--- src/rtl/bus_arbiter.sv ---
// Round-robin arbiter with registered one-hot grant and binary mux select; request-to-grant is one cycle.
// Grants hold until the owner drops its request or the hold timeout fires; each handover has a one-cycle turnaround.
module bus_arbiter #(
  parameter int NUM_REQ  = 16,
  parameter int IDX_W    = 4,
  parameter int HOLD_MAX = 64,
  parameter int CNT_W    = 8
) (
  input  logic               clk,
  input  logic               rst,
  input  logic               enb,
  input  logic [NUM_REQ-1:0] req,
  output logic [NUM_REQ-1:0] gnt,
  output logic [IDX_W-1:0]   gnt_idx,
  output logic               gnt_valid,
  output logic               timeout
);

  typedef enum logic [1:0] {IDLE, GRANT, RELEASE} state_t;

  localparam logic [CNT_W-1:0] LP_HOLD_LAST = CNT_W'((HOLD_MAX == 0) ? 0 : HOLD_MAX - 1);
  localparam logic [IDX_W-1:0] LP_LAST_RST  = IDX_W'(NUM_REQ - 1);
  localparam logic [NUM_REQ-1:0] LP_ONE     = {{(NUM_REQ-1){1'b0}}, 1'b1};

  state_t             r_state, w_state_nxt;
  logic [NUM_REQ-1:0] r_gnt, w_gnt_nxt;
  logic [IDX_W-1:0]   r_idx, w_idx_nxt;
  logic               r_vld, w_vld_nxt;
  logic               r_to, w_to_nxt;
  logic [CNT_W-1:0]   r_cnt, w_cnt_nxt;
  logic [IDX_W-1:0]   r_last, w_last_nxt;

  logic               w_found;
  logic [IDX_W-1:0]   w_pick;
  logic [IDX_W-1:0]   w_cand;

  // Scan starts one past the previous owner and wraps, so the last owner is considered last.
  always_comb begin
    w_found = 1'b0;
    w_pick  = '0;
    w_cand  = '0;
    for (int k = 1; k <= NUM_REQ; k++) begin
      w_cand = IDX_W'((int'(r_last) + k) % NUM_REQ);
      if (!w_found && req[w_cand]) begin
        w_found = 1'b1;
        w_pick  = w_cand;
      end
    end
  end

  always_comb begin
    w_state_nxt = r_state;
    w_gnt_nxt   = r_gnt;
    w_idx_nxt   = r_idx;
    w_vld_nxt   = r_vld;
    w_to_nxt    = 1'b0;
    w_cnt_nxt   = r_cnt;
    w_last_nxt  = r_last;
    case (r_state)
      IDLE, RELEASE: begin
        if (enb && w_found) begin
          w_state_nxt = GRANT;
          w_gnt_nxt   = LP_ONE << w_pick;
          w_idx_nxt   = w_pick;
          w_vld_nxt   = 1'b1;
          w_last_nxt  = w_pick;
          w_cnt_nxt   = '0;
        end else begin
          w_state_nxt = IDLE;
          w_gnt_nxt   = '0;
          w_vld_nxt   = 1'b0;
        end
      end
      GRANT: begin
        // A request drop wins over an expiring hold timer on the same edge.
        if (!req[r_idx]) begin
          w_state_nxt = RELEASE;
          w_gnt_nxt   = '0;
          w_vld_nxt   = 1'b0;
        end else if (HOLD_MAX != 0 && r_cnt == LP_HOLD_LAST) begin
          w_state_nxt = RELEASE;
          w_gnt_nxt   = '0;
          w_vld_nxt   = 1'b0;
          w_to_nxt    = 1'b1;
        end else if (HOLD_MAX != 0) begin
          w_cnt_nxt = r_cnt + 1'b1;
        end
      end
      default: begin
        w_state_nxt = IDLE;
        w_gnt_nxt   = '0;
        w_vld_nxt   = 1'b0;
      end
    endcase
  end

  always_ff @(posedge clk or posedge rst) begin
    if (rst) begin
      r_state <= IDLE;
      r_gnt   <= '0;
      r_idx   <= '0;
      r_vld   <= 1'b0;
      r_to    <= 1'b0;
      r_cnt   <= '0;
      r_last  <= LP_LAST_RST;
    end else begin
      r_state <= w_state_nxt;
      r_gnt   <= w_gnt_nxt;
      r_idx   <= w_idx_nxt;
      r_vld   <= w_vld_nxt;
      r_to    <= w_to_nxt;
      r_cnt   <= w_cnt_nxt;
      r_last  <= w_last_nxt;
    end
  end

  assign gnt       = r_gnt;
  assign gnt_idx   = r_idx;
  assign gnt_valid = r_vld;
  assign timeout   = r_to;

endmodule

--- config.mk ---
export PLATFORM = asap7
export DESIGN_NAME = bus_arbiter
export DESIGN_NICKNAME = d
export VERILOG_FILES = /design/src/rtl/bus_arbiter.sv
export SDC_FILE = /design/constraint.sdc
export NUM_CORES = 1
export LEC_CHECK = 0
export ABC_AREA = 0
export ABC_CLOCK_PERIOD_IN_PS = 590
export BUFFER_PORTS_ARGS = -buffer_cell BUFx2_ASAP7_75t_R
export CORE_ASPECT_RATIO = 1.75
export CORE_MARGIN = 1
export CORE_UTILIZATION = 66
export CORNER = BC
export CTS_CLUSTER_DIAMETER = 15
export DETAILED_ROUTE_END_ITERATION = 7
export PLACE_DENSITY_LB_ADDON = 0.1
export SETUP_SLACK_MARGIN = 15.0
export SLEW_MARGIN = 15
export SYNTH_ARGS = -nofsm -noshare
export SYNTH_HDL_FRONTEND = slang
export SYNTH_SLANG_ARGS = --single-unit
--- constraint.sdc ---
# times in ps, capacitances in fF
create_clock -name clk -period 590 [get_ports clk]
set_clock_uncertainty 20 [all_clocks]
set_input_delay 118 -clock clk [delete_from_list [all_inputs] [get_ports clk]]
set_output_delay 118 -clock clk [all_outputs]
set_load 5 [all_outputs]
--- asap7_excerpts/config.mk ---
# Some lines of asap7/config.mk
# A value set with ?= is a default, which the design's own settings replace.
export DONT_USE_CELLS          = *x1p*_ASAP7* *xp*_ASAP7*
export DONT_USE_CELLS          += SDF* ICG*
export IO_PLACER_H             ?= M4
export IO_PLACER_V             ?= M5
export PLACE_DENSITY ?= 0.60
export MIN_ROUTING_LAYER       ?= M2
export MIN_CLK_ROUTING_LAYER   ?= M4
export MAX_ROUTING_LAYER       ?= M7
--- asap7_excerpts/tech.lef ---
# Some lines of asap7/lef/asap7_tech_1x_201209.lef
LAYER M1
  TYPE ROUTING ;
  DIRECTION VERTICAL ;
  PITCH 0.036 ;
  WIDTH 0.018 ;
END M1
LAYER M2
  TYPE ROUTING ;
  DIRECTION HORIZONTAL ;
  WIDTH 0.018 ;
  PITCH 0.045 0.036 ;
END M2
LAYER M3
  TYPE ROUTING ;
  DIRECTION VERTICAL ;
  PITCH 0.036 ;
  WIDTH 0.018 ;
END M3
LAYER M4
  TYPE ROUTING ;
  DIRECTION HORIZONTAL ;
  PITCH 0.048 ;
  WIDTH 0.024 ;
END M4
LAYER M5
  TYPE ROUTING ;
  DIRECTION VERTICAL ;
  PITCH 0.048 ;
  WIDTH 0.024 ;
END M5
LAYER M6
  TYPE ROUTING ;
  DIRECTION HORIZONTAL ;
  PITCH 0.064 ;
  WIDTH 0.032 ;
END M6
LAYER M7
  TYPE ROUTING ;
  DIRECTION VERTICAL ;
  PITCH 0.064 ;
  WIDTH 0.032 ;
  TYPE ROUTING ;
  DIRECTION VERTICAL ;
END M7
# Some lines of asap7/lef/asap7sc7p5t_28_R_1x_220121a.lef
SITE asap7sc7p5t
  CLASS CORE ;
  SIZE 0.054 BY 0.270 ;
END asap7sc7p5t
--- asap7_excerpts/setRC.tcl ---
# Some lines of asap7/setRC.tcl
# Resistance in kohm and capacitance in fF, per um of wire. Final timing uses extracted values instead.
set_layer_rc -layer M2 -resistance 4.62311E-02 -capacitance 1.84542E-01
set_layer_rc -layer M3 -resistance 3.63251E-02 -capacitance 1.53955E-01
set_layer_rc -layer M4 -resistance 2.03083E-02 -capacitance 1.89434E-01
set_layer_rc -layer M5 -resistance 1.93005E-02 -capacitance 1.71593E-01
set_layer_rc -layer M6 -resistance 1.18619E-02 -capacitance 1.76146E-01
set_layer_rc -layer M7 -resistance 1.25311E-02 -capacitance 1.47030E-01
set_wire_rc -signal -resistance 3.23151E-02 -capacitance 1.73323E-01
set_wire_rc -clock -resistance 5.13971E-02 -capacitance 1.44549E-01
--- asap7_excerpts/cells.lib ---
/* An excerpt, not the whole library; the values are those that the flow read. Cells: for some kinds
   of gate, the type with the most instances after synthesis of the first run. Some cells of the
   worst setup path after layout of the first run are included. Some of that path's arcs have their
   delay table, with only the index points near the path's slews and loads. Where several tables fit
   an arc's edges, the slowest sets its delay; tables that set no delay on this path are left out.
   The other tables are samples, cut to their first index points. All files have the units and
   conditions of the first. Everything else is left out. */
/* asap7/lib/NLDM/asap7sc7p5t_INVBUF_RVT_FF_nldm_220122.lib.gz */
library (asap7sc7p5t_INVBUF_RVT_FF_nldm_211120) {
  delay_model : table_lookup;
  capacitive_load_unit (1,ff);
  leakage_power_unit : "1pW";
  time_unit : "1ps";
  voltage_unit : "1V";
  nom_temperature : 0;
  nom_voltage : 0.77;
  operating_conditions (PVT_0P77V_0C) {
    process : 1;
    temperature : 0;
    voltage : 0.77;
  }
  cell (INVx1_ASAP7_75t_R) {
    area : 0.04374;
    leakage_power () {
      value : 32.6162;
    }
    pin (Y) {
      direction : output;
      function : "!A";
    }
    pin (A) {
      direction : input;
      capacitance : 0.683716;
    }
  }
}
/* asap7/lib/NLDM/asap7sc7p5t_OA_RVT_FF_nldm_211120.lib.gz */
library (asap7sc7p5t_OA_RVT_FF_nldm_211120) {
  lu_table_template (delay_template_7x7_x1) {
    variable_1 : input_net_transition;
    variable_2 : total_output_net_capacitance;
  }
  cell (OA211x2_ASAP7_75t_R) {
    area : 0.11664;
    pin (Y) {
      direction : output;
      function : "(A1 * B * C) + (A2 * B * C)";
      timing () {
        related_pin : "B";
        timing_sense : positive_unate;
        timing_type : combinational;
        when : "(A1 * !A2 * C)";
        cell_rise (delay_template_7x7_x1) {
          index_1 ("5, 10, 20");
          index_2 ("2.88, 5.76");
          values ( \
            "22.859, 27.6357", \
            "23.8775, 28.6563", \
            "26.0131, 30.7879" \
          );
        }
      }
    }
    pin (A1) {
      direction : input;
      capacitance : 0.541166;
    }
    pin (A2) {
      direction : input;
      capacitance : 0.570419;
    }
    pin (B) {
      direction : input;
      capacitance : 0.437017;
    }
    pin (C) {
      direction : input;
      capacitance : 0.447261;
    }
  }
}
/* asap7/lib/NLDM/asap7sc7p5t_SIMPLE_RVT_FF_nldm_211120.lib.gz */
library (asap7sc7p5t_SIMPLE_RVT_FF_nldm_250407) {
  lu_table_template (delay_template_7x7) {
    variable_1 : input_net_transition;
    variable_2 : total_output_net_capacitance;
  }
  power_lut_template (power_template_7x7) {
    variable_1 : input_transition_time;
    variable_2 : total_output_net_capacitance;
  }
  cell (AND2x2_ASAP7_75t_R) {
    area : 0.08748;
    cell_leakage_power : 91.3895;
    leakage_power () {
      value : 91.3895;
    }
    pin (Y) {
      direction : output;
      function : "(A * B)";
    }
    pin (A) {
      direction : input;
      capacitance : 0.565527;
    }
    pin (B) {
      direction : input;
      capacitance : 0.577011;
    }
  }
  cell (AND4x1_ASAP7_75t_R) {
    area : 0.10206;
    pin (Y) {
      direction : output;
      function : "(A * B * C * D)";
      timing () {
        related_pin : "A";
        timing_sense : positive_unate;
        timing_type : combinational;
        cell_rise (delay_template_7x7) {
          index_1 ("40, 80");
          index_2 ("0.72, 1.44, 2.88");
          values ( \
            "26.5672, 29.4923, 34.4487", \
            "32.1184, 34.9977, 39.8546" \
          );
        }
      }
    }
    pin (A) {
      direction : input;
      capacitance : 0.65759;
    }
    pin (B) {
      direction : input;
      capacitance : 0.613859;
    }
    pin (C) {
      direction : input;
      capacitance : 0.612111;
    }
    pin (D) {
      direction : input;
      capacitance : 0.630056;
    }
  }
  cell (NAND2x1_ASAP7_75t_R) {
    area : 0.08748;
    cell_leakage_power : 73.0228;
    leakage_power () {
      value : 73.0228;
    }
    pin (Y) {
      direction : output;
      function : "(!A) + (!B)";
      timing () {
        related_pin : "A";
        timing_sense : negative_unate;
        timing_type : combinational;
        cell_rise (delay_template_7x7) {
          index_1 ("40, 80, 160");
          index_2 ("0.72, 1.44");
          values ( \
            "16.4925, 19.5726", \
            "22.6271, 26.6672", \
            "31.9254, 37.2873" \
          );
        }
      }
      internal_power () {
        related_pin : "B";
        rise_power (power_template_7x7) {
          index_1 ("5, 10, 20");
          index_2 ("0.72, 1.44, 2.88");
          values ( \
            "0.258992, 0.283162, 0.305277", \
            "0.236216, 0.257186, 0.281577", \
            "0.228164, 0.240709, 0.257539" \
          );
        }
      }
    }
    pin (A) {
      direction : input;
      capacitance : 1.07898;
    }
    pin (B) {
      direction : input;
      capacitance : 1.08055;
    }
  }
  cell (NOR3x1_ASAP7_75t_R) {
    area : 0.16038;
    pin (Y) {
      direction : output;
      function : "(!A * !B * !C)";
      timing () {
        related_pin : "B";
        timing_sense : negative_unate;
        timing_type : combinational;
        cell_fall (delay_template_7x7) {
          index_1 ("10, 20, 40");
          index_2 ("1.44, 2.88");
          values ( \
            "11.6699, 15.1826", \
            "14.5672, 18.2707", \
            "18.6904, 23.5015" \
          );
        }
      }
    }
    pin (A) {
      direction : input;
      capacitance : 1.43523;
    }
    pin (B) {
      direction : input;
      capacitance : 1.39649;
    }
    pin (C) {
      direction : input;
      capacitance : 1.3572;
    }
  }
  cell (OR4x1_ASAP7_75t_R) {
    area : 0.10206;
    pin (Y) {
      direction : output;
      function : "(A) + (B) + (C) + (D)";
      timing () {
        related_pin : "D";
        timing_sense : positive_unate;
        timing_type : combinational;
        cell_rise (delay_template_7x7) {
          index_1 ("20, 40, 80");
          index_2 ("1.44, 2.88");
          values ( \
            "17.4383, 21.4374", \
            "20.7559, 24.7606", \
            "24.9318, 28.9348" \
          );
        }
      }
    }
    pin (A) {
      direction : input;
      capacitance : 0.65693;
    }
    pin (B) {
      direction : input;
      capacitance : 0.613645;
    }
    pin (C) {
      direction : input;
      capacitance : 0.612334;
    }
    pin (D) {
      direction : input;
      capacitance : 0.630443;
    }
  }
}
==> Word-level counts from Yosys, hierarchy flattened <==
Index checks and enable logic that the tools add are counted.
{ "totals": {"reg_bits": 36, "wordCells": 170, "inputBits": 19} }
{ "op_classes": {"shifts": 1, "magnitude_cmp": 17, "addsub": 17, "n_reduce_logical": 36, "eq_ne": 7, "muxes": 85} }
{ "op_table": {"columns": ["op", "n"], "rows": [
  ["less-than comparator 4 x 5 -> 1 bit (second input constant)", 17],
  ["binary-select mux 1 bit (select 4 bit)", 17],
  ["2-to-1 mux 4 bit", 16],
  ["2-to-1 mux 16 bit", 3],
  ["2-to-1 mux 1 bit", 40],
  ["adder 4 bit (second input constant)", 8],
  ["one-hot mux 16 bit (2 select lines)", 1],
  ["2-to-1 mux 8 bit", 3],
  ["adder 4 x 3 -> 4 bit (second input constant)", 4],
  ["logical AND 1 bit", 16],
  ["one-hot mux 8 bit (2 select lines)", 1],
  ["left shift 1 x 4 -> 16 bit (first input constant)", 1],
  ["zero test 1 bit", 15],
  ["adder 4 x 1 -> 4 bit (second input constant)", 2],
  ["adder 4 x 2 -> 4 bit (second input constant)", 2],
  ["adder 8 x 1 -> 8 bit (second input constant)", 1],
  ["== test 8 x 6 -> 1 bit (second input constant)", 1],
  ["inequality test 2 bit (second input constant)", 3],
  ["2-to-1 mux 2 bit", 2],
  ["one-hot mux 2 bit (2 select lines)", 1],
  ["AND reduction 4 bit", 1],
  ["inequality test 3 bit (second input constant)", 1],
  ["== test 2 x 1 -> 1 bit (second input constant)", 1],
  ["== test 2 bit (second input constant)", 1],
  ["5 further kinds", 5]
]} }

==> Longest topological paths before layout <==
Gate-level depths: netlist of the first run.
{ "logic_depth": {"word_depth": 52, "mapped_depth": 15, "depth_no_buf": 11} }

==> Least setup slack after synthesis of the first run <==
No wires, ideal clock.
{ "synth_path": {"path_kind": "input port to flip-flop", "startpoint": "input port req[14]", "endpoint": "register r_gnt[3], in the netlist gnt[3]", "required_ps": 554.4, "n_path_buf": 1, "stages": 12, "setup_time_ps": 15.6, "setup_slack_ps": 160.4, "t_arrival_ps": 394.0, "cell_sequence": "AND2x2 AOI211x1 OA33x2 AND3x1 AND4x1 AND5x1 BUFx3 AND4x1 NOR3x1 AO22x2 OR2x6 OAI22x1"} }
{ "synth_via": {"elab_chain_len": 51, "word_cells_on_any_way": 102} }
{ "synth_rtl": {"columns": ["element", "line", "rtl"], "rows": [
  ["from (decl)", "12", "input logic [NUM_REQ-1:0] req,"],
  ["binary-select mux 1 bit (select 4 bit)", "44", "if (!w_found && req[w_cand]) begin"],
  ["2-to-1 mux 1 bit (not written as such)", "44", null],
  ["2-to-1 mux 1 bit", "44", null],
  ["zero test 1 bit", "44", null],
  ["logical AND 1 bit", "44", null],
  ["2-to-1 mux 1 bit", "44", null],
  ["zero test 1 bit", "44", null],
  ["logical AND 1 bit", "44", null],
  ["(+35 left out)", null, null],
  ["logical AND 1 bit", "44", null],
  ["2-to-1 mux 1 bit", "44", null],
  ["zero test 1 bit", "44", null],
  ["logical AND 1 bit", "44", null],
  ["2-to-1 mux 4 bit or 2-to-1 mux 1 bit (tied branches)", "44", null],
  ["left shift 1 x 4 -> 16 bit or logical AND 1 bit (tied branches)", "63, 61", null],
  ["2-to-1 mux 16 bit", "61", "if (enb && w_found) begin"],
  ["one-hot mux 16 bit (2 select lines)", "59", "case (r_state)"],
  ["to (signal assigned)", "108", "r_gnt <= w_gnt_nxt;"],
  ["to (decl)", "26", "logic [NUM_REQ-1:0] r_gnt, w_gnt_nxt;"]
]} }
Parallel ways exist; a longest one is shown, timed or not. The select of a mux whose other input is x is not followed.
A chain may end at the register's enable or synchronous reset.

==> Worst setup path after layout of the first run <==
{ "layout_path": {"startpoint": "register r_last[1]", "endpoint": "register r_gnt[5], in the netlist gnt[5]"} }
{ "layout_via": {"elab_chain_len": 52, "word_cells_on_any_way": 114} }
{ "layout_rtl": {"columns": ["element", "line", "rtl"], "rows": [
  ["from (decl)", "31", "logic [IDX_W-1:0] r_last, w_last_nxt;"],
  ["from (signal assigned)", "113", "r_last <= w_last_nxt;"],
  ["adder 4 x 1 -> 4 bit", "43", "w_cand = IDX_W'((int'(r_last) + k) % NUM_REQ);"],
  ["binary-select mux 1 bit (select 4 bit)", "44", null],
  ["2-to-1 mux 1 bit (not written as such)", "44", null],
  ["2-to-1 mux 1 bit", "44", null],
  ["zero test 1 bit", "44", null],
  ["logical AND 1 bit", "44", null],
  ["2-to-1 mux 1 bit", "44", null],
  ["zero test 1 bit", "44", null],
  ["(+36 left out)", null, null],
  ["logical AND 1 bit", "44", null],
  ["2-to-1 mux 1 bit", "44", null],
  ["zero test 1 bit", "44", null],
  ["logical AND 1 bit", "44", null],
  ["2-to-1 mux 4 bit or 2-to-1 mux 1 bit (tied branches)", "44", null],
  ["left shift 1 x 4 -> 16 bit or logical AND 1 bit (tied branches)", "63, 61", null],
  ["2-to-1 mux 16 bit *", "61", null],
  ["one-hot mux 16 bit (2 select lines) *", "59", null]
]} }
Mark *: on every way between the ends. The rest lies on a longest branch, timed or not. The select of a mux whose other input is x is not followed.

==> Use of the excerpt's cells after synthesis of the first run <==
{ "synth_cell_usage": {"columns": ["lib_cell", "n", "area_um2"], "rows": [
  ["INVx1", 44, 1.925],
  ["NAND2x1", 43, 3.762],
  ["AND2x2", 38, 3.324],
  ["OA211x2", 31, 3.616],
  ["OR4x1", 19, 1.939],
  ["AND4x1", 10, 1.021],
  ["NOR3x1", 4, 0.642],
  ["types not in the excerpt (42)", 316, 45.533],
  ["total", 505, 61.761]
]} }

==> Slew, load and delay along the final worst setup path of the first run <==
Loads are pin plus wire capacitance. Wire resistance can move a delay away from a plain table lookup.
{ "layout_path_start": {"path_kind": "flip-flop to flip-flop", "launch_clk_at_ps": 41.2} }
{ "layout_path_arcs": {"columns": ["lib_cell", "arc", "edge_in_out", "wire_delay_in_ps", "in_slew_ps", "load_cap_fF", "arc_delay_ps", "out_arrival_ps"], "rows": [
  ["DFFASRHQNx1", "CLK to QN", "rise to fall", 0.0, 16.2, 16.87, 84.9, 126.1],
  ["BUFx3", "A to Y", "fall to fall", 6.3, 101.8, 19.28, 45.5, 178.0],
  ["NAND2x1", "A to Y", "fall to rise", 3.0, 40.1, 1.22, 18.6, 199.5],
  ["OA211x2", "B to Y", "rise to rise", 0.1, 19.7, 5.56, 29.5, 229.2],
  ["OR4x1", "D to Y", "rise to rise", 1.9, 26.1, 2.17, 20.4, 251.4],
  ["AND3x1", "C to Y", "rise to rise", 0.1, 16.0, 7.06, 36.5, 288.1],
  ["AND4x1", "A to Y", "rise to rise", 1.2, 47.6, 1.16, 29.4, 318.7],
  ["AND5x1", "B to Y", "rise to rise", 0.1, 13.6, 10.14, 53.4, 372.1],
  ["AND4x1", "A to Y", "rise to rise", 1.6, 70.1, 2.21, 36.2, 409.9],
  ["NOR3x1", "B to Y", "rise to fall", 0.2, 20.3, 2.10, 16.3, 426.3],
  ["AO22x2", "A2 to Y", "fall to fall", 0.1, 26.3, 4.01, 27.2, 453.7],
  ["OR2x6", "A to Y", "fall to fall", 0.2, 16.2, 5.35, 23.1, 476.9],
  ["OAI22x1", "B1 to Y", "fall to rise", 0.2, 10.8, 0.77, 10.5, 487.7]
]} }
{ "layout_path_end": {"t_arrival_ps": 487.7, "required_ps": 596.1, "setup_slack_ps": 108.4} }

==> impl_metrics.ini, run 1 <==
[worst_setup_path]
worstPathRequired_ps = 596
rr_worst_depth = 12
worstReg2RegStart = r_last[1]
arrival_ps = 488
cp-end-kind = flip-flop
crit_type = reg2reg
r2r_setup_slack_ps = 108
r2r-end = gnt[5]
crit_path_max_fanout = 24
cp-start-kind = flip-flop

[routing]
wl_m2_um = 405
m3WireLength_um = 895
m4_length_um = 107
drcViolationCount = 0
wirelength_um = 1500
dr.pass1.iters = 4
drtIter0Drc = 172
wl_per_cell_um = 2.27
postRouteAntennaNets = 0
vias = 5262
via_per_inst = 7.95

[sta]
period_share = 0.816
rsz0062_at_grt = no
tightest_slew_ps = 214
clock.fmax_mhz = 2080
slew_headroom = 0.330
slew_violations = 0
period_needed_ps = 482
tns_ps = 0
hold_viol_final = 0
setup_viol = 0

[min_path]
hold_path_depth = 1
worstHoldEndpoint = gnt[8]
min_from = gnt[8]
hold_class = reg2reg

[yosys]
syn_area_per_cell_um2 = 0.122
syn_inst = 505
yosysTopAreaCell = DFFASRHQNx1
async_flop_share = 1.00
ys_warn_count = 1
synth_simple_gate_area_frac = 0.316
synth_common_cells = INVx1, NAND2x1, AND2x2
synthAdderAreaFrac = 0
yosys-top-cells-area = DFFASRHQNx1, NAND2x1, OA211x2
synth_seq_cells = 35
synthFlopType = DFFASRHQNx1
yosysUniqueCellTypes = 49
synth_xor_area_frac = 0.0415
synth_compound_area_frac = 0.356
synth-seq-area-share = 0.215
synth_comb_area_leader = compound AO/OA/AOI/OAI gates
synth_most_common_cell = INVx1
synth_area_um2 = 61.8
synth_top_area_frac = 0.215

[floorplanning]
num_rows = 47
die_h_um = 14.8
start_util = 0.673
ioPinCount = 41
die_area_um2 = 138
dieWidth_um = 9.31
core_um2 = 91.8

[clock_tree]
cts-root-buf = BUFx4
clockBufferDepth = 2
clk_pin_slew_ps = 16
h-tree-depth = 2
cts_tree = built
cts_setup_buffers = 0
cts_resized = 0
clk_latency_ps = 42
cts_made_buffers = 5
hold_buffers = 0
cts_sinks = 35

[final_layout]
drive_gt1_frac = 0.347
area_delta_synth_final_pct = 10.3
diodes = 0
fin_nets = 586
stdcell_count = 662

[global_routing]
grt_max_degree = 36
grt.total_usage = 0.133
grt_pass1_wl_um = 2320
grt_overflow = 0
grt_pass1_vias = 4767

[placed_design]
port_buffers = 40
finalWeightedCongestion = 0.608
dp.cells = 654
dpl.hpwl_um = 1250

[outcome]
status = finished clean

[flow_run]
cap_violations = 0
==> registers in the layout (all words and copies together) (netlist names) <==
name / flops
gnt: 16
r_cnt: 8
r_state: 1
r_last: 4
gnt_idx: 4
timeout: 1
gnt_valid: 1
==> worst max-delay path by stage <==
stage	startpoint	to	slack, ps	cells after the start
floorplan	req[14]	gnt[3]	160	12
finish	r_last[1]	gnt[5]	108	12
global placement	r_last[1]	gnt[3]	120	12
detailed placement	req[14]	gnt[1]	117	12
global route	r_last[1]	gnt[7]	103	12
CTS	r_last[1]	gnt[7]	117	12
==> through the flow <==
stage,area [um^2],utilization,setup WS [ps],hold WS (ps)
after floorplan,63.2,-,160,17.4
after global placement,67.1,0.731,120,18.6
after detailed placement,67.1,0.731,117,18.8
after CTS,68.1,0.742,117,19.0
after global routing,68.1,0.742,103,20.3
final,68.1,0.742,108,19.1
==> routing by layer <==
metal,GRT usage,vias to the layer above,part of all wire
M1,-,1972,-
M2,0.222,2835,0.27
M3,0.340,379,0.60
M4,0.0113,76,0.071
M5,0.0608,0,0.063
M6,0,0,0
M7,0,-,0
==> cell usage in the layout, fill, tap and decap left out, drive strengths merged, types with 4 or more instances in the layout <==
master	count
BUF	54
INV	46
NAND2	44
AND2	38
DFFASRHQN	35
TIEHI	35
OA211	31
AO21	28
OR3	23
OA21	21
OR4	21
NOR2	19
AND3	19
OAI22	17
AOI21	15
OAI21	14
OR2	14
AND4	10
AOI211	10
XNOR2	10
AO32	8
AND5	8
AO22	8
XOR2	6
AOI22	5
NOR3	4
AO211	4
==> cells by family (layout without fill, tap and decap cells) <==
logic type	Yosys count	after routing
DFF	35	35
buffers and inverters	71	100
other	1	35
and+or+nand+nor	206	206
xor gates and xnor gates	16	16
AOI/OAI and AO/OA	176	176
==> area by class of cell <==
type                       instances  area, um^2
clock buffer                       7       0.919
clock inverter                     1      0.0729
fill                             518        23.7
inverter                          45        1.98
multi-input combinational        398        44.1
sequential                        35        13.3
tap                               94        2.74
tie                               35        1.53
timing repair buffer              47        3.53
==> critical path: stages, from the launching register on <==
cell	delay, ps
DFFASRHQNx1	85
BUFx3	46
NAND2x1	19
OA211x2	29
OR4x1	20
AND3x1	36
AND4x1	29
AND5x1	53
AND4x1	36
NOR3x1	16
AO22x2	27
OR2x6	23
OAI22x1	11
Power of run 1 is left out: the tool's default activity adds up to more than one toggle a clock period on the data nets, which glitch-free logic cannot reach.
==> inputs of run 2 (changes only) <==
Settings changed: ABC_CLOCK_PERIOD_IN_PS 590 to 441, CORE_UTILIZATION 66 to 55.
Clock period 590 ps to 441 ps, I/O delays scaled along.
==> run 2 against run 1 <==
Net effect: register-to-register slack got worse by 87 ps; global-route usage fell by 1.3 points; first-iteration DRC count fell by 45%; utilization fell by 9.6 points; via count rose by 2.8%; critical endpoint is now gnt[7].
==> impl_metrics.ini, run 2 (synthesis gave the netlist of run 1 again) <==
[clock_tree]
cts_made_buffers = 5
clk_latency_ps = 43
cts_sinks = 35
clockBufferDepth = 2
cts-root-buf = BUFx4
hold_buffers = 0
h-tree-depth = 2
clk_pin_slew_ps = 18
cts_tree = built

[sta]
slew_headroom = 0.743
tns_ps = 0
rsz0062_at_grt = no
setup_viol = 0
slew_violations = 0
hold_viol_final = 0
clock.fmax_mhz = 2390
tightest_slew_ps = 82.1
period_share = 0.951
period_needed_ps = 419

[floorplanning]
die_h_um = 16.0
ioPinCount = 41
die_area_um2 = 160
num_rows = 51
dieWidth_um = 10.0
core_um2 = 109
start_util = 0.565

[final_layout]
area_delta_synth_final_pct = 14.2
fin_nets = 605
final_common_cell = INVx1
mostFrequentLayoutCells = INVx1, NAND2x1, BUFx2
largest_register_ff_count = 16
diodes = 0
drive_gt1_frac = 0.373
nFillCells = 640

[worst_setup_path]
arrival_ps = 427
r2r-end = gnt[7]
cp-end-kind = flip-flop
crit_type = reg2reg
worstReg2RegStart = r_last[2]
cp-start-kind = flip-flop
crit_path_max_fanout = 7
r2r_setup_slack_ps = 22
rr_worst_depth = 12
worstPathRequired_ps = 449

[global_routing]
grt_max_degree = 36
grt.total_usage = 0.120
grt_overflow = 0
grt_pass1_wl_um = 2430
grt_pass1_vias = 4896

[routing]
wl_m2_um = 444
drcViolationCount = 0
drtIter0Drc = 94
postRouteAntennaNets = 0
dr.pass1.iters = 4
vias = 5409
via_per_inst = 7.85
m3WireLength_um = 930
m4_length_um = 93
wirelength_um = 1590
wl_per_cell_um = 2.30

[placed_design]
port_buffers = 40
finalWeightedCongestion = 0.610
dpl.hpwl_um = 1320

[outcome]
status = finished clean

[min_path]
hold_class = reg2reg
worstHoldEndpoint = gnt[6]
min_from = gnt[6]
hold_path_depth = 1

[flow_run]
cap_violations = 0
## run 2: cell types whose count changed in the layout (fill, tap and decap cells not counted), sizes merged
cell	before	now
BUF	54	72
INV	46	47
## run 2: routing by layer
layer / share of wire / vias up / track usage
M5: 0.074 / 2 / 0.0667
M6: 0 / 0 / 0
M7: 0 / - / 0
M3: 0.59 / 370 / 0.288
M1: - / 2010 / -
M4: 0.059 / 89 / 0.0131
M2: 0.28 / 2938 / 0.204
## run 2: cell type report
class / count / area (um^2) / area share
well taps: 102 / 2.97 / 0.0422
flip-flops and latches: 35 / 13.3 / 0.188
clock inverters: 2 / 0.175 / 0.00248
repair buffers: 66 / 5.54 / 0.0786
inverters: 45 / 1.98 / 0.0281
clock buffers: 6 / 0.744 / 0.0105
multi-input cells: 398 / 44.3 / 0.628
tie cells: 35 / 1.53 / 0.0217
## run 2: worst max-delay path by stage
stage	cells after the start	endpoint	startpoint
after floorplan	12	gnt[3]	req[14]
after global placement	12	gnt[3]	req[15]
after detailed placement	12	gnt[7]	req[15]
after CTS	12	gnt[7]	r_last[2]
after global routing	12	gnt[1]	r_last[2]
final	12	gnt[7]	r_last[2]
## run 2: repair_timing
item                       4_1_cts  5_1_grt
cloned                           0        0
setup buffers                    2        3
setup endpoints to repair       19       24
pin swaps                        0        2
resized for setup                0        3
## run 2: metrics by stage
stage	instances	hold slack [ps]	util	instance area [um^2]	worst slack [ps]
after floorplan	539	17.4	-	63.2	41.2
after global placement	676	18.6	0.629	68.8	7.14
after detailed placement	676	18.9	0.629	68.8	5.49
after CTS	686	19.0	0.640	70.0	15.4
after global routing	689	19.4	0.645	70.5	15.6
final	689	18.8	0.645	70.5	21.7
## run 2: critical path, stage by stage (launching register included)
cell         delay (ps)
DFFASRHQNx1          53
BUFx6f               20
OR3x2                31
AND3x2               21
AO33x2               37
AO221x1              28
OR4x2                36
OR4x2                42
OA211x2              28
AND5x1               23
AO22x2               26
OR2x6                23
OAI22x1              11
Power of run 2 is left out for the same reason.
==> inputs of run 3 (changes only) <==
Settings changed: BUFFER_PORTS_ARGS -buffer_cell BUFx2_ASAP7_75t_R to unset, CORE_UTILIZATION 55 to 58, DONT_BUFFER_PORTS set to 1.
==> run 3 against run 2 <==
Net effect: global-route usage rose by 0.074 points; sequential share of layout area rose by 1.1 points; worst setup slack improved by 0.41 ps; via count fell by 4.2%; non-clock buffer count fell by 47; utilization fell by 0.53 points; fmax barely moved; routed wire length fell by 2.6%; first-iteration DRC count rose by 54%; clock-buffer cell count fell by 1; cell count fell by 7.1%.
==> impl_metrics.ini, run 3 (synthesis gave the netlist of run 1 again) <==
[sta]
clock.fmax_mhz = 2390
period_needed_ps = 419
period_share = 0.950
slew_violations = 0
hold_viol_final = 0
rsz0062_at_grt = no
tns_ps = 0
setup_viol = 0
slew_headroom = 0.753
tightest_slew_ps = 79.2
fin_ws_ps = 22.2

[routing]
wirelength_um = 1540
via_per_inst = 8.10
wl_per_cell_um = 2.41
drtIter0Drc = 145
vias = 5182
postRouteAntennaNets = 0
dr.pass1.iters = 4
drcViolationCount = 0

[final_layout]
multiInputGateArea_um2 = 44.3
final_common_cell = INVx1
mostFrequentLayoutCells = INVx1, NAND2x1, AND2x2
drive_gt1_frac = 0.317
fin_nets = 558
diodes = 0
register_area_um2 = 13.3
nFillCells = 620
stdcell_count = 640
largest_register_ff_count = 16
area_delta_synth_final_pct = 8.00

[placed_design]
place_ws_ps = 15.0
dpl.hpwl_um = 1290
finalWeightedCongestion = 0.615
dp.cells = 629
port_buffers = 0

[clock_tree]
clk_pin_slew_ps = 18
cts_sinks = 35
cts_made_buffers = 5
clockBufferDepth = 2
h-tree-depth = 2
cts-root-buf = BUFx4
clk_latency_ps = 43
hold_buffers = 0
cts_tree = built

[floorplanning]
core_um2 = 104
start_util = 0.592
ioPinCount = 41
dieWidth_um = 9.80
num_rows = 50
die_area_um2 = 153
die_h_um = 15.7

[global_routing]
grt_pass1_wl_um = 2340
grt_max_degree = 36
grt_pass1_vias = 4677
grt.total_usage = 0.121
grt_overflow = 0

[worst_setup_path]
path_buf_inv = 1
crit_path_max_fanout = 7
cp_slowest_cell = DFFASRHQNx1
critPathTopFamily = simple AND/OR/NAND/NOR gates
crit_type = reg2reg
arrival_ps = 426
path_cells = BUFx3, XOR2x2, AND3x2, AO33x2, AO221x1, OR4x2, OR4x2, OA211x2, AND5x1, AO22x2, OR2x6, OAI22x1
crit_top_cell = OR4x2
cpPeakStageDelay_ps = 55
cp-end-kind = flip-flop
worstPathRequired_ps = 449
cp-start-kind = flip-flop

[min_path]
hold_class = reg2reg

[flow_run]
cap_violations = 0

[outcome]
status = finished clean
## run 3: changes by cell type in the layout (fill, tap and decap cells not counted), sizes merged
| cell | delta |
|---|---|
| BUF | -48 |
| INV | +1 |
## run 3: per-layer routing
metal | GRT usage | routed length (um) | vias up
M3 | 0.306 | 904 | 315
M6 | 0 | 0 | 0
M7 | 0 | 0 | -
M1 | - | - | 1916
M2 | 0.197 | 424 | 2866
M4 | 0.0123 | 105 | 85
M5 | 0.0604 | 110 | 0
## run 3: worst paths after layout
path	start	end	slack [ps]	cells after the start
max	r_last[2]	gnt[1]	22	12
min	gnt[0]	gnt[0]	19	1
max reg2reg	r_last[2]	gnt[1]	22	12
min reg2reg	gnt[0]	gnt[0]	19	1
max in group asynchronous	rst	r_last[1]	321	2
min in group asynchronous	rst	gnt[4]	39	2
## run 3: repair_timing
action / in CTS / in global routing
setup buffers: 1 / 2
gates resized for setup: 0 / 5
pin swaps: 0 / 1
hold endpoints to repair: 0 / 0
setup endpoints to repair: 6 / 19
## run 3: final cells by class
class,instances,area share
clock buffer,5,0.00765
tap,100,0.0437
timing repair buffer,19,0.0293
clock inverter,3,0.00350
multi-input combinational,398,0.664
tie,35,0.0230
inverter,45,0.0299
sequential,35,0.199
## run 3: metrics by stage
stage	cell area, um^2	util	hold slack, ps
3_5_place_dp	65.3	0.627	18.8
6_report	66.7	0.640	19.0
3_3_place_gp	65.3	0.627	18.4
2_1_floorplan	63.2	-	17.4
5_1_grt	66.7	0.640	19.6
4_1_cts	66.2	0.635	18.9
Power of run 3 is left out for the same reason.
